## src/rtl/stream_mux_pkg.sv

```systemverilog
// Shared mode constants and sizing helper for the stream_mux_rr channel combiner.
// The optional packet lock is enabled by defining STREAM_MUX_LOCK_EN.
package stream_mux_pkg;

    localparam logic MODE_RR    = 1'b0;
    localparam logic MODE_FIXED = 1'b1;

    function automatic int ch_width(input int num_ch);
        return (num_ch > 1) ? $clog2(num_ch) : 1;
    endfunction

endpackage

```

## src/rtl/rr_arbiter.sv

```systemverilog
// Combinational rotating-priority arbiter: grants the first requester after ptr,
// wrapping modulo NUM_CH (NUM_CH need not be a power of two).
module rr_arbiter
    import stream_mux_pkg::*;
#(
    parameter  int NUM_CH = 4,
    localparam int CH_W   = ch_width(NUM_CH)
) (
    input  logic [NUM_CH-1:0] req,
    input  logic [CH_W-1:0]   ptr,
    input  logic              en,
    output logic [NUM_CH-1:0] gnt,
    output logic [CH_W-1:0]   idx,
    output logic              any
);

    int              pos;
    logic [CH_W-1:0] c;

    // NOTE: combinational blocks use blocking '=' and give every output a default
    // first, so no path leaves a variable unassigned and no latch is inferred.
    always_comb begin
        gnt = '0;
        idx = '0;
        any = 1'b0;
        pos = 0;
        c   = '0;
        for (int k = 1; k <= NUM_CH; k++) begin
            // ptr is always below NUM_CH, so one conditional subtract is the modulo.
            pos = int'(ptr) + k;
            if (pos >= NUM_CH) begin
                pos = pos - NUM_CH;
            end
            c = CH_W'(pos);
            if (en && !any && req[c]) begin
                any    = 1'b1;
                idx    = c;
                gnt[c] = 1'b1;
            end
        end
    end

endmodule

```

## src/rtl/stream_mux_rr.sv

```systemverilog
// N-channel valid/ready stream combiner with a registered output stage and
// round-robin or fixed-select arbitration; STREAM_MUX_LOCK_EN adds packet lock.
module stream_mux_rr
    import stream_mux_pkg::*;
#(
    parameter  int NUM_CH = 4,
    parameter  int WIDTH  = 8,
    localparam int CH_W   = ch_width(NUM_CH)
) (
    input  logic                    clk,
    input  logic                    rst_n,
    input  logic [NUM_CH*WIDTH-1:0] in_data,
    input  logic [NUM_CH-1:0]       in_valid,
    input  logic [NUM_CH-1:0]       in_last,
    output logic [NUM_CH-1:0]       in_ready,
    input  logic                    mode,
    input  logic [CH_W-1:0]         sel,
    output logic [WIDTH-1:0]        out_data,
    output logic [CH_W-1:0]         out_ch,
    output logic                    out_last,
    output logic                    out_valid,
    input  logic                    out_ready
);

    logic              load;
    logic              xfer;
    logic              rr_en;
    logic [NUM_CH-1:0] rr_gnt;
    logic [CH_W-1:0]   rr_idx;
    logic              rr_any;

    logic              cand_valid;
    logic [CH_W-1:0]   cand_idx;
    logic [NUM_CH-1:0] cand_onehot;
    logic [WIDTH-1:0]  cand_data;
    logic              cand_last;

    logic [WIDTH-1:0]  out_data_q,  out_data_d;
    logic [CH_W-1:0]   out_ch_q,    out_ch_d;
    logic              out_last_q,  out_last_d;
    logic              out_valid_q, out_valid_d;
    logic [CH_W-1:0]   ptr_q,       ptr_d;
`ifdef STREAM_MUX_LOCK_EN
    logic              lock_q,      lock_d;
    logic [CH_W-1:0]   lock_ch_q,   lock_ch_d;
`endif

`ifdef STREAM_MUX_LOCK_EN
    assign rr_en = (mode == MODE_RR) && !lock_q;
`else
    assign rr_en = (mode == MODE_RR);
`endif

    rr_arbiter #(.NUM_CH(NUM_CH)) u_arb (
        .req (in_valid),
        .ptr (ptr_q),
        .en  (rr_en),
        .gnt (rr_gnt),
        .idx (rr_idx),
        .any (rr_any)
    );

    // A held packet overrides mode and sel; otherwise mode picks the source.
    always_comb begin
        cand_valid  = 1'b0;
        cand_idx    = '0;
        cand_onehot = '0;
`ifdef STREAM_MUX_LOCK_EN
        if (lock_q) begin
            cand_valid  = in_valid[lock_ch_q];
            cand_idx    = lock_ch_q;
            cand_onehot = NUM_CH'(1) << lock_ch_q;
        end else
`endif
        if (mode == MODE_FIXED) begin
            if (int'(sel) < NUM_CH) begin
                cand_valid  = in_valid[sel];
                cand_idx    = sel;
                cand_onehot = NUM_CH'(1) << sel;
            end
        end else begin
            cand_valid  = rr_any;
            cand_idx    = rr_idx;
            cand_onehot = rr_gnt;
        end
    end

    always_comb begin
        cand_data = '0;
        cand_last = 1'b0;
        for (int c = 0; c < NUM_CH; c++) begin
            if (cand_idx == CH_W'(c)) begin
                cand_data = in_data[c*WIDTH +: WIDTH];
                cand_last = in_last[c];
            end
        end
    end

    assign load     = !out_valid_q || out_ready;
    assign xfer     = load && cand_valid;
    assign in_ready = (rst_n && xfer) ? cand_onehot : '0;

    always_comb begin
        out_data_d  = out_data_q;
        out_ch_d    = out_ch_q;
        out_last_d  = out_last_q;
        out_valid_d = out_valid_q;
        ptr_d       = ptr_q;
        if (load) begin
            out_valid_d = cand_valid;
            if (cand_valid) begin
                out_data_d = cand_data;
                out_ch_d   = cand_idx;
                out_last_d = cand_last;
                if (mode == MODE_RR) begin
                    ptr_d = cand_idx;
                end
            end
        end
`ifdef STREAM_MUX_LOCK_EN
        lock_d    = lock_q;
        lock_ch_d = lock_ch_q;
        if (xfer) begin
            lock_d = !cand_last;
            if (!cand_last) begin
                lock_ch_d = cand_idx;
            end
        end
`endif
    end

    // NOTE: sequential state uses non-blocking '<=' so every flop samples the
    // pre-edge value of every other flop, independent of statement order.
    always_ff @(posedge clk or negedge rst_n) begin
        if (!rst_n) begin
            out_data_q  <= '0;
            out_ch_q    <= '0;
            out_last_q  <= 1'b0;
            out_valid_q <= 1'b0;
            ptr_q       <= CH_W'(NUM_CH - 1);
`ifdef STREAM_MUX_LOCK_EN
            lock_q      <= 1'b0;
            lock_ch_q   <= '0;
`endif
        end else begin
            out_data_q  <= out_data_d;
            out_ch_q    <= out_ch_d;
            out_last_q  <= out_last_d;
            out_valid_q <= out_valid_d;
            ptr_q       <= ptr_d;
`ifdef STREAM_MUX_LOCK_EN
            lock_q      <= lock_d;
            lock_ch_q   <= lock_ch_d;
`endif
        end
    end

    assign out_data  = out_data_q;
    assign out_ch    = out_ch_q;
    assign out_last  = out_last_q;
    assign out_valid = out_valid_q;

endmodule

```

## config.mk

```make
export PLATFORM = ihp-sg13g2
export DESIGN_NAME = stream_mux_rr
export DESIGN_NICKNAME = d
export VERILOG_FILES = /design/src/rtl/stream_mux_pkg.sv /design/src/rtl/rr_arbiter.sv /design/src/rtl/stream_mux_rr.sv
export SDC_FILE = /design/constraint.sdc
export NUM_CORES = 1
export LEC_CHECK = 0
export ABC_CLOCK_PERIOD_IN_PS = 2600
export BUFFER_PORTS_ARGS = -buffer_cell sg13g2_buf_1
export CAP_MARGIN = 20
export CORE_AREA = 18 18 98 101
export CTS_BUF_LIST = sg13g2_buf_8
export CTS_CLUSTER_DIAMETER = 30
export CTS_CLUSTER_SIZE = 7
export DETAILED_ROUTE_END_ITERATION = 16
export DIE_AREA = 0 0 116 119
export PLACE_DENSITY = 0.69
export SYNTH_ARGS = -nofsm -noshare
export SYNTH_HDL_FRONTEND = slang
export SYNTH_SLANG_ARGS = --single-unit
```

## constraint.sdc

```tcl
create_clock -name clk -period 2.6 [get_ports clk]
set_input_delay 0.13 -clock clk [delete_from_list [all_inputs] [get_ports clk]]
set_output_delay 0.13 -clock clk [all_outputs]
set_load 0.03 [all_outputs]
```

# --- Yosys cells after proc, flatten, opt, wreduce, memory -nomap -nowiden ---
# Index checks and enable logic that the tools add are counted.
totals:
  out_inout_bits: 16
  romBits: 0
  in_bits: 46
  mem_count: 0
  ram_bits: 0
  latch_bits: 0
  reg_bits: 14
classes:
  mul: 0
  order_cmp: 13
  n_mux: 46
  n_bitwise: 4
  reduce_logical: 21
  n_eq_ne: 3
  div: 0
  n_shift: 1
  add_sub_neg: 8
ops:
  columns: ["operator", "count"]
  rows:
  - ["$mux W8", 4]
  - ["$mux W4", 6]
  - ["$mux W1", 18]
  - ["$mux W2", 9]
  - ["$lt A2 B3 Y1 const B", 5]
  - ["$logic_and A1 B1 Y1", 13]
  - ["$or A4 B4 Y4", 3]
  - ["$bmux W1 S2", 5]
  - ["$ge A3 B3 Y1 const B", 3]
  - ["$demux W1 S2", 4]
  - ["$ge A2 B1 Y1 const B", 4]
  - ["$sub A2 B1 Y2 const B", 4]
  - ["$add A2 B2 Y3 const B", 2]
  - ["$add A2 B3 Y4 const B", 1]
  - ["$eq A2 B2 Y1 const B", 2]
  - ["$ge A4 B3 Y1 const B", 1]
  - ["$logic_not A1 Y1", 4]
  - ["$shl A1 B2 Y4 const A", 1]
  - ["$add A2 B1 Y3 const B", 1]
  - ["$reduce_and A3 Y1", 1]
  - ["$eq A2 B1 Y1 const B", 1]
  - ["$logic_not A2 Y1", 1]
  - ["$reduce_and A2 Y1", 1]
  - ["$logic_or A1 B1 Y1", 1]
  - ["$not A1 Y1", 1]

# --- Logic depth before layout (Yosys ltp) ---
# Gate-level depths: netlist of run 1.
logic_depth:
  ltp_word: 25
  mapped_depth: 10

# --- By module ---
# From an unflattened synthesis of run 1, not the netlist that was laid out.
hier_totals:
  hier_cells: 123
  hier_area_um2: 2309.7
by_module_without_submodules:
  columns: ["module", "area_per_inst_um2", "seq_area_each_um2", "instances", "cells_per_inst"]
  rows:
  - ["stream_mux_rr", 1660.2, 685.8, 1, 70]
  - ["rr_arbiter", 649.5, 0.0, 1, 53]

# --- Worst setup path before layout of run 1 ---
# Ideal clock, no wire load.
synth_path:
  path_type: "register -> output"
  startpoint: "reg ptr_q[0]"
  endpoint: "out in_ready[3]"
  stages_incl_launch_ff: 7
  n_path_buf: 0
  t_arrival_ps: 1248
  slack_ps: 1222
  t_required_ps: 2470
  cell_sequence: "dfrbpq_1 -> mux2_1 -> a22oi_1 -> a21o_1 -> a221oi_1 -> nor2_2 -> nor2b_1"
synth_between:
  elab_chain_len: 23
  word_cells_on_any_way: 70
synth_lines:
  columns: ["item", "line", "text"]
  rows:
  - ["from (decl)", "stream_mux_rr.sv:42", "logic [CH_W-1:0] ptr_q, ptr_d;"]
  - ["from (signal assigned)", "stream_mux_rr.sv:140", "ptr_q <= CH_W'(NUM_CH - 1);"]
  - ["from (signal assigned)", "stream_mux_rr.sv:150", "ptr_q <= ptr_d;"]
  - ["$add A2 B1 Y3", "rr_arbiter.sv:30", "pos = int'(ptr) + k;"]
  - ["$ge A3 B3 Y1 / $sub A2 B1 Y2 (equally long branches)", "rr_arbiter.sv:31, rr_arbiter.sv:32", null]
  - ["$mux W2", "rr_arbiter.sv:31", "if (pos >= NUM_CH) begin"]
  - ["$bmux W1 S2", "rr_arbiter.sv:35", "if (en && !any && req[c]) begin"]
  - ["$mux W1 (not written as such)", "rr_arbiter.sv:35", null]
  - ["$logic_and A1 B1 Y1", "rr_arbiter.sv:35", null]
  - ["$mux W1", "rr_arbiter.sv:35", null]
  - ["$logic_not A1 Y1", "rr_arbiter.sv:35", null]
  - ["[... 6 more ...]", null, null]
  - ["$mux W1", "rr_arbiter.sv:35", null]
  - ["$logic_not A1 Y1", "rr_arbiter.sv:35", null]
  - ["$logic_and A1 B1 Y1 (2 in series)", "rr_arbiter.sv:35", null]
  - ["$mux W1", "rr_arbiter.sv:35", null]
  - ["$mux W1", "stream_mux_rr.sv:75", "if (mode == MODE_FIXED) begin"]
  - ["$logic_and A1 B1 Y1", "stream_mux_rr.sv:100", "assign xfer = load && cand_valid;"]
  - ["$logic_and A1 B1 Y1", "stream_mux_rr.sv:101", "assign in_ready = (rst_n && xfer) ? cand_onehot : '0;"]
  - ["$mux W4 (*)", "stream_mux_rr.sv:101", null]
  - ["to (decl)", "stream_mux_rr.sv:15", "output logic [NUM_CH-1:0] in_ready,"]
# Mark *: on every way between the ends. The rest lies on a longest branch, timed or not. The select of a mux whose other input is x is not followed.

# --- Final worst setup path of run 1 ---
layout_path:
  startpoint: "reg ptr_q[1]"
  endpoint: "out in_ready[3]"
# Same word-level chain as after synthesis.

==> results_dict.tcl, run 1 <==
set metrics [dict create \
    start_util_pct 37.8 \
    coreArea_mm2 0.00633 \
    hold_viol_final 0 \
    placedInstanceArea_mm2 0.00276 \
    crit_fanout 7 \
    path_cells "buf_1 > nor2_1 > a22oi_1 > a21o_1 > a221oi_1 > nor2_2 > nor2b_1 > buf_1" \
    viasPerCell 5.97 \
    maxSlewViolCount 0 \
    cts_resized 0 \
    wl_metal4_um 111 \
    clockBufferDepth 2 \
    cts_made_buffers 3 \
    utilization_pct 44.8 \
    crit_path_top_delay_cell "dfrbpq_1" \
    wirelength_um 5920 \
    cts_setup_buffers 0 \
    ys_types 29 \
    status "finished clean" \
    p_leak_nw 227 \
    antenna_found_initial 0 \
    fp-row-count 21 \
    drc_errors 0 \
    nets 287 \
    stdcell_area_mm2 0.00283 \
    die_y_um 119 \
    io_buffer_count 61 \
    synth_top_flop_cell "dfrbpq_1" \
    root_buffer "buf_8" \
    drt_pass1_iterations 4 \
    stdcell_count 239 \
    ir_drop_mv 2.75 \
    maxCapViolCount 0 \
    finalSetupViolCount 0 \
    grt_usage_pct 6.01 \
    hold_buffers 0 \
    wl_metal3_um 2610 \
    die_w_um 116 \
    io_pins 62 \
    synth_cells 171 \
    multi_input_area_mm2 0.00143 \
    clock_latency_ps 130 \
    finalSetupTns_ps 0 \
    drive_above_1_share_pct 2.93 \
    startpoint_type "flip-flop" \
    n_antenna_cell 0 \
    grt_pass1_vias 1490 \
    critPathMostFrequentCell "buf_1" \
    cp_top_family "compound AO/OA/AOI/OAI gates" \
    skew_ps 0.249 \
    power_density_mw_per_mm2 437 \
    drtAntennaViolNets 0 \
    synth_seq_area_share_pct 28.7 \
    grt_pass1_wl_um 9610 \
    placed_cells 236 \
    syn2layout_area_growth_pct 18.5 \
    crit_buf_inv 2 \
    crit_path_max_incr_delay_ps 290 \
    worstPathRequired_ps 2470 \
    yosys_warnings 1 \
    drt_iter0_markers 148 \
    power_mw 1.24 \
    clkTransAtPathRegs_ps 30 \
    clock-sinks 14 \
    drv_fanout 0 \
    grt_max_degree 9 \
    cts_tree "done" \
    place_congestion 0.553 \
    worstMarginPinSlew_ps 287 \
    vias 1427 \
    final.min_clock_period_ps 1840 \
    htreeDepth 1 \
    end_kind "output pin" \
    tapCellCount 0 \
    syn_avg_cell_area_um2 14.0 \
    dpl.hpwl_um 5060 \
    cp.arrival_ps 1710 \
    ff_latch_area_um2 686 \
    syn_nets 217 \
    avgRoutedWirePerCell_um 24.8 \
    fillCellCount 416 \
    metal2Wirelength_um 3200 \
    hold_path_class "input pin to flip-flop" \
    overflow 0 \
    synth_seq_cells 14 \
    min_period_over_period_pct 70.7 \
    slew_headroom_pct 88.6 \
    dieArea_mm2 0.0138 \
    grt_setup_unrepaired "false" \
    syn_area_mm2 0.00239 \
    critPathKind "flip-flop to output pin" \
    max_freq_ghz 0.544 \
]
logic make-up after synthesis:
kind of cell           count (synthesis)  synth area share, %
AND/OR/NAND/NOR                       68                 25.5
buffers and inverters                 27                 11.5
multiplexers                          10                 10.1
flip-flops                            14                 28.7
AO/OA/AOI/OAI                         51                 23.6
XOR/XNOR                               1                0.608
flip-flops by register name, summed over array words and instances, names as in the netlist:
name / flops
out_data: 8
out_last: 1
out_valid: 1
out_ch: 2
ptr_q: 2
synth_stat cells (3+ instances only):
| cell type | count | area (um^2) |
|---|---|---|
| and2_1 | 15 | 136 |
| nor2_1 | 11 | 79.8 |
| o21ai_1 | 6 | 54.4 |
| nand2b_1 | 11 | 99.8 |
| mux2_1 | 7 | 127 |
| nor2b_1 | 13 | 118 |
| nand2_1 | 5 | 36.3 |
| mux4_1 | 3 | 114 |
| a21oi_1 | 15 | 136 |
| inv_1 | 12 | 65.3 |
| nand4_1 | 3 | 32.7 |
| buf_8 | 3 | 70.8 |
| buf_2 | 3 | 27.2 |
| dfrbpq_1 | 14 | 686 |
| nand3_1 | 4 | 36.3 |
| a22oi_1 | 16 | 174 |
| buf_1 | 6 | 43.5 |
| a221oi_1 | 11 | 160 |
per-layer routing:
metal | global-route usage (%) | share of wire, %
Metal4 | 0 | 1.9
Metal3 | 9.12 | 44
Metal2 | 15.9 | 54
Metal5 | 0 | 0.10
worst min-delay path, cell delays in order:
cell and delay (ps):
buf_1 50, a21oi_1 60, a22oi_1 50
cell usage in the layout, fill, tap and decap left out, types with 2 or more instances in the layout:
master    instances
buf_1            79
a221oi_1         11
a21oi_1          15
mux4_1            3
nand2b_1         11
inv_1            12
a21o_1            2
nand3_1           4
or2_1             2
and2_1           15
a22oi_1          16
nand2_1           5
dfrbpq_1         14
nor2_1           11
o21ai_1           6
buf_8             3
nor2b_1          13
nand4_1           3
mux2_1            7
final timing paths:
kind                                  start           to  slack, ps  depth (start not counted)
worst max-delay path               ptr_q[1]  in_ready[3]        760                          8
worst min-delay path             in_data[0]  out_data[0]        200                          3
worst max register to register     ptr_q[1]     out_last        780                          9
worst min register to register  out_data[3]  out_data[3]        300                          2
max in group asynchronous             rst_n  out_data[1]       1880                          3
min in group asynchronous             rst_n  out_data[2]        470                          2
power breakdown:
group / internal (mW) / switching (mW)
Sequential: 0.432 / 0.0463
Clock: 0.0852 / 0.0490
Combinational: 0.260 / 0.365
Total: 0.777 / 0.460
area by class of cell:
| type | instances | share of cell area [%] |
|---|---|---|
| flip-flops and latches | 14 | 24.2 |
| multi-input cells | 130 | 50.5 |
| clock buffers | 3 | 2.50 |
| repair buffers | 79 | 20.2 |
| inverters | 13 | 2.56 |
per-stage QoR:
step / setup slack (ps) / hold slack (ps)
finish: 762 / 204
global route: 593 / 214
CTS: 756 / 200
detailed placement: 727 / 289
global placement: 748 / 285
floorplan: 1220 / 227
Note: power is estimated with default switching activity, not from simulation.
==> inputs of run 2 (changes only) <==
- ABC_AREA: not set -> 1
- ABC_CLOCK_PERIOD_IN_PS: 2600 -> 1900
- clock period: 2.6 -> 1.9 ns (I/O delays scaled with it)
==> run 2 against run 1 <==
Global-route usage fell by 0.052 points. Non-clock buffer count rose by 12. Clock power rose by 34%. Critical path type unchanged. Highest routed layer is now Metal4.
==> results_dict.tcl, run 2 <==
set metrics [dict create \
    layout_common_cells "buf_1, nand2_1, nor2_1, nor2b_1, inv_1" \
    root_buffer "buf_8" \
    final.min_clock_period_ps 1730 \
    synth_top_area_cell "dfrbpq_1" \
    die_w_um 116 \
    cp_top_family "buffers and inverters" \
    largest_reg_flops 8 \
    clock-sinks 14 \
    cp.arrival_ps 1640 \
    synth_seq_cells 14 \
    grt_max_degree 9 \
    fillCellCount 436 \
    drive_above_1_share_pct 8.09 \
    viasPerCell 5.16 \
    synth_cells 220 \
    die_y_um 119 \
    p_switching_mw 0.928 \
    slew_headroom_pct 91.5 \
    min_period_over_period_pct 91.1 \
    vias 1595 \
    maxCapViolCount 0 \
    hold_path_class "input pin to flip-flop" \
    drv_fanout 0 \
    drc_errors 0 \
    cts_made_buffers 3 \
    p_leak_nw 206 \
    clockBufferDepth 2 \
    power_density_mw_per_mm2 707 \
    drt_pass1_iterations 4 \
    syn_nets 266 \
    critPathKind "flip-flop to output pin" \
    finalSetupViolCount 0 \
    synth_seq_area_share_pct 28.6 \
    synth_top_area_share_pct 28.6 \
    avgRoutedWirePerCell_um 19.7 \
    drt_iter0_markers 119 \
    p_clk_share_pct 8.2 \
    startpoint_type "flip-flop" \
    critPathMostFrequentCell "buf_1" \
    htreeDepth 1 \
    syn2layout_area_growth_pct 29.0 \
    holdWs_ps 181 \
    synth_most_common_cell "nand2_1" \
    grt_pass1_vias 1695 \
    tapCellCount 0 \
    ys_types 22 \
    power_mw 2.19 \
    worstMarginPinSlew_ps 213 \
    setup_ws_ps 170 \
    dp_slack_ps 103 \
    path_cells "xnor2_1 > buf_1 > buf_1 > buf_1 > buf_1 > buf_1 > buf_1 > buf_1 > nand3_1 > nand2_1 > nor2_2 > inv_1 > nand2_2 > nor2_1 > buf_2" \
    ir_drop_mv 5.49 \
    r2r_slack_ps 180 \
    dieArea_mm2 0.0138 \
    synth_top_flop_cell "dfrbpq_1" \
    grt_usage_pct 5.96 \
    nets 357 \
    end_kind "output pin" \
    place_congestion 0.543 \
    synthTopCellsByCount "nand2_1, nor2_1, nor2b_1" \
    clkTransAtPathRegs_ps 30 \
    p_seq_share_pct 30.9 \
    pwr-share-comb_pct 60.9 \
    crit_buf_inv 9 \
    n_antenna_cell 0 \
    antenna_found_initial 0 \
    final_common_cell "buf_1" \
    hold_viol_final 0 \
    intPower_mw 1.26 \
    wirelength_um 6080 \
    crit_path_max_incr_delay_ps 260 \
    start_util_pct 37.9 \
    swShare_pct 42.5 \
    overflow 0 \
    utilization_pct 48.9 \
    syn_avg_cell_area_um2 10.9 \
    status "finished clean" \
    yosys_warnings 1 \
    netlist_top_cells_area "dfrbpq_1, nand2_1, nor2_1" \
    cts_tree "done" \
    io_pins 62 \
    dpl.hpwl_um 5140 \
    crit_fanout 7 \
    clock_latency_ps 130 \
    skew_ps 3.15 \
    drtAntennaViolNets 0 \
    crit_path_top_delay_cell "dfrbpq_1" \
    syn_area_mm2 0.00240 \
    io_buffer_count 61 \
    maxSlewViolCount 0 \
    coreArea_mm2 0.00633 \
    max_freq_ghz 0.578 \
    worstPathRequired_ps 1800 \
    grt_pass1_wl_um 9600 \
    fp-row-count 21 \
]
run 2: final cells by class:
| class | count | area, um^2 | area share, % |
|---|---|---|---|
| Multi-Input combinational cell | 181 | 1530 | 49.6 |
| Timing Repair Buffer | 91 | 689 | 22.3 |
| Inverter | 20 | 111 | 3.58 |
| Clock buffer | 3 | 70.8 | 2.29 |
| Sequential cell | 14 | 688 | 22.2 |
run 2: path summary, 6_finish.rpt:
kind	cells after the start	to	start
max reg2reg	17	out_data[5]	ptr_q[1]
max in group asynchronous	2	ptr_q[1]	rst_n
min in group asynchronous	1	out_data[0]	rst_n
max	15	in_ready[3]	ptr_q[1]
min reg2reg	2	out_data[5]	out_data[5]
min	3	out_valid	out_ready
run 2: worst min-delay path: cells and delay by family:
| kind | cells | cell delay, ps |
|---|---|---|
| buf+inv | 1 | 50 |
| simple gates | 2 | 130 |
run 2: repair_timing:
item / CTS / global route
endpoints found under the hold margin: 0 / 0
setup buffers: 0 / 13
resized for setup: 0 / 11
endpoints found under the setup margin: 0 / 13
hold buffers: 0 / 0
run 2: metal layers:
| metal | up-vias | global-route usage [%] | routed length [um] |
|---|---|---|---|
| Metal4 | 0 | 0 | 149 |
| Metal1 | 888 | - | - |
| Metal3 | 26 | 9.76 | 2680 |
| Metal5 | - | 0 | 0 |
| Metal2 | 681 | 14.8 | 3250 |
run 2: cell families (layout without fill, tap and decap cells):
group	after synthesis	in the layout	share of synthesized area (%)
muxes	1	1	0.832
and+or+nand+nor	164	164	56.4
xor gates and xnor gates	1	1	0.605
AOI/OAI and AO/OA	15	15	5.90
DFF	14	14	28.6
buffers and inverters	25	114	7.72
run 2: power by group through the flow:
stage               logic [mW]  clock network (mW)  registers, mW
CTS                       1.20               0.180          0.672
detailed placement        1.19                   0          0.673
global route              1.51               0.190          0.692
global placement          1.18                   0          0.669
finish                    1.33               0.179          0.676
floorplan                0.795                   0          0.782
run 2: metrics by stage:
step	TNS, ps	instance area (um^2)	cells
CTS	0	2960	296
finish	0	3090	309
global placement	0	2890	293
floorplan	0	2400	220
global route	-24.2	3090	309
detailed placement	0	2890	293
==> inputs of run 3 (changes only) <==
- PLACE_DENSITY: 0.69 -> 0.73
==> run 3 against run 2 <==
Combinational power down 7%. Global-route usage down 0.12 points. Maximum frequency increased by 1.6%. Power down 4.7%. Critical path depth down 1. Via count down 2.5%. Clock power about the same. Hold slack gained 2.8 ps. Largest cell class unchanged.
==> results_dict.tcl, run 3 (same netlist as run 2, synthesis figures left out) <==
set metrics [dict create \
    hold_viol_final 0 \
    grt_pass1_vias 1547 \
    ir_drop_mv 5.46 \
    clock_latency_ps 130 \
    dpl.hpwl_um 5070 \
    grt_usage_pct 5.84 \
    final_common_cell "buf_1" \
    vias 1555 \
    grt_use_metal4_pct 0 \
    slew_headroom_pct 90.6 \
    dp_slack_ps 78.2 \
    final.min_clock_period_ps 1700 \
    grt_pass1_wl_um 9150 \
    r2r_start "ptr_q[0]" \
    syn2layout_area_growth_pct 25.6 \
    skew_ps 0.920 \
    die_y_um 119 \
    stdcell_area_mm2 0.00301 \
    holdPathEnd "out_valid" \
    placedInstanceArea_mm2 0.00287 \
    crit_fanout 7 \
    cts_made_buffers 3 \
    antenna_found_initial 0 \
    max_freq_ghz 0.587 \
    drt_pass1_iterations 4 \
    holdWs_ps 183 \
    hold_buffers 0 \
    io_buffer_count 61 \
    tapCellCount 0 \
    wirelength_um 6040 \
    min_period_over_period_pct 89.6 \
    place_congestion 0.528 \
    power_density_mw_per_mm2 692 \
    drtAntennaViolNets 0 \
    cp.arrival_ps 1610 \
    finalSetupViolCount 0 \
    clock-sinks 14 \
    p_leak_nw 216 \
    n_antenna_cell 0 \
    fp-row-count 21 \
    nets 348 \
    start_util_pct 37.9 \
    layout_common_cells "buf_1, nand2_1, nor2_1, nor2b_1, inv_1" \
    end_kind "output pin" \
    maxSlewViolCount 0 \
    holdPathStages 3 \
    status "finished clean" \
    coreArea_mm2 0.00633 \
    drv_fanout 0 \
    drc_errors 0 \
    cts_tree "done" \
    root_buffer "buf_8" \
    grt_max_degree 9 \
    grt.metal2_usage_pct 15.4 \
    clockBufferDepth 2 \
    top_usage_layer "Metal2" \
    startpoint_type "flip-flop" \
    die_w_um 116 \
    drt_iter0_markers 128 \
    maxCapViolCount 0 \
    critPathKind "flip-flop to output pin" \
    worstPathRequired_ps 1800 \
    largest_reg_flops 8 \
    hold_path_class "input pin to flip-flop" \
    r2r_slack_ps 210 \
    r2r-end "out_data[7]" \
    setup_ws_ps 197 \
    min-delay-start "out_ready" \
    clkTransAtPathRegs_ps 30 \
    fillCellCount 409 \
    io_pins 62 \
    avgRoutedWirePerCell_um 20.1 \
    dieArea_mm2 0.0138 \
    rr_worst_depth 17 \
    metal3_usage_pct 8.92 \
    htreeDepth 1 \
    viasPerCell 5.18 \
    worstSetupStartpoint "ptr_q[0]" \
    drive_above_1_share_pct 8.00 \
    overflow 0 \
    utilization_pct 47.6 \
    worstMarginPinSlew_ps 236 \
]
==> run 3: cell types whose count changed in the layout (fill, tap and decap cells not counted), sizes merged <==
cell  delta
buf      -9
==> run 3: timing repair <==
item,CTS,global route
gates resized for setup,0,10
setup endpoints to repair,0,16
setup buffers,0,7
endpoints found under the hold margin,0,0
==> run 3: power breakdown <==
| group | internal [mW] | switching, mW |
|---|---|---|
| Sequential | 0.614 | 0.0541 |
| Combinational | 0.458 | 0.780 |
| Clock | 0.116 | 0.0608 |
| Total | 1.19 | 0.894 |
==> run 3: worst max-delay path: stages (launching register included) <==
cell and delay (ps):
dfrbpq_1 210, buf_2 120, inv_1 60, nand2_1 50
nand2_1 60, nand2_2 60, nand3_1 70, o21ai_1 90
nor3_2 150, buf_1 120, nand2b_1 60, nand3b_1 50
buf_1 100, nor2b_1 120, buf_1 170
==> run 3: metal layers <==
| metal | wire length, um | share of wire [%] |
|---|---|---|
| Metal4 | 129 | 2.1 |
| Metal2 | 3290 | 54 |
| Metal3 | 2630 | 43 |
| Metal5 | 0 | 0 |
==> run 3: worst max-delay path by stage <==
stage                   to  slack, ps  cells past startpoint
6_report       in_ready[2]        200                     14
5_1_grt        out_data[1]         -7                     18
3_5_place_dp   out_data[7]         80                     18
4_1_cts        in_ready[0]         50                     13
3_3_place_gp   out_data[7]        100                     18
2_1_floorplan  in_ready[0]        310                     10
==> run 3: final cells by class <==
class	instances	area, um^2	share of cell area (%)
sequential	14	686	22.8
inverter	20	111	3.67
multi-input combinational	181	1530	51.0
clock buffer	3	70.8	2.35
timing repair buffer	82	610	20.2
==> run 3: metrics by stage <==
step	setup TNS [ps]	std cells	power, mW
after CTS	0	293	2.02
final	0	300	2.08
after global routing	-17.0	300	2.27
after detailed placement	0	290	1.84
after floorplan	0	220	1.58
after global placement	0	290	1.83
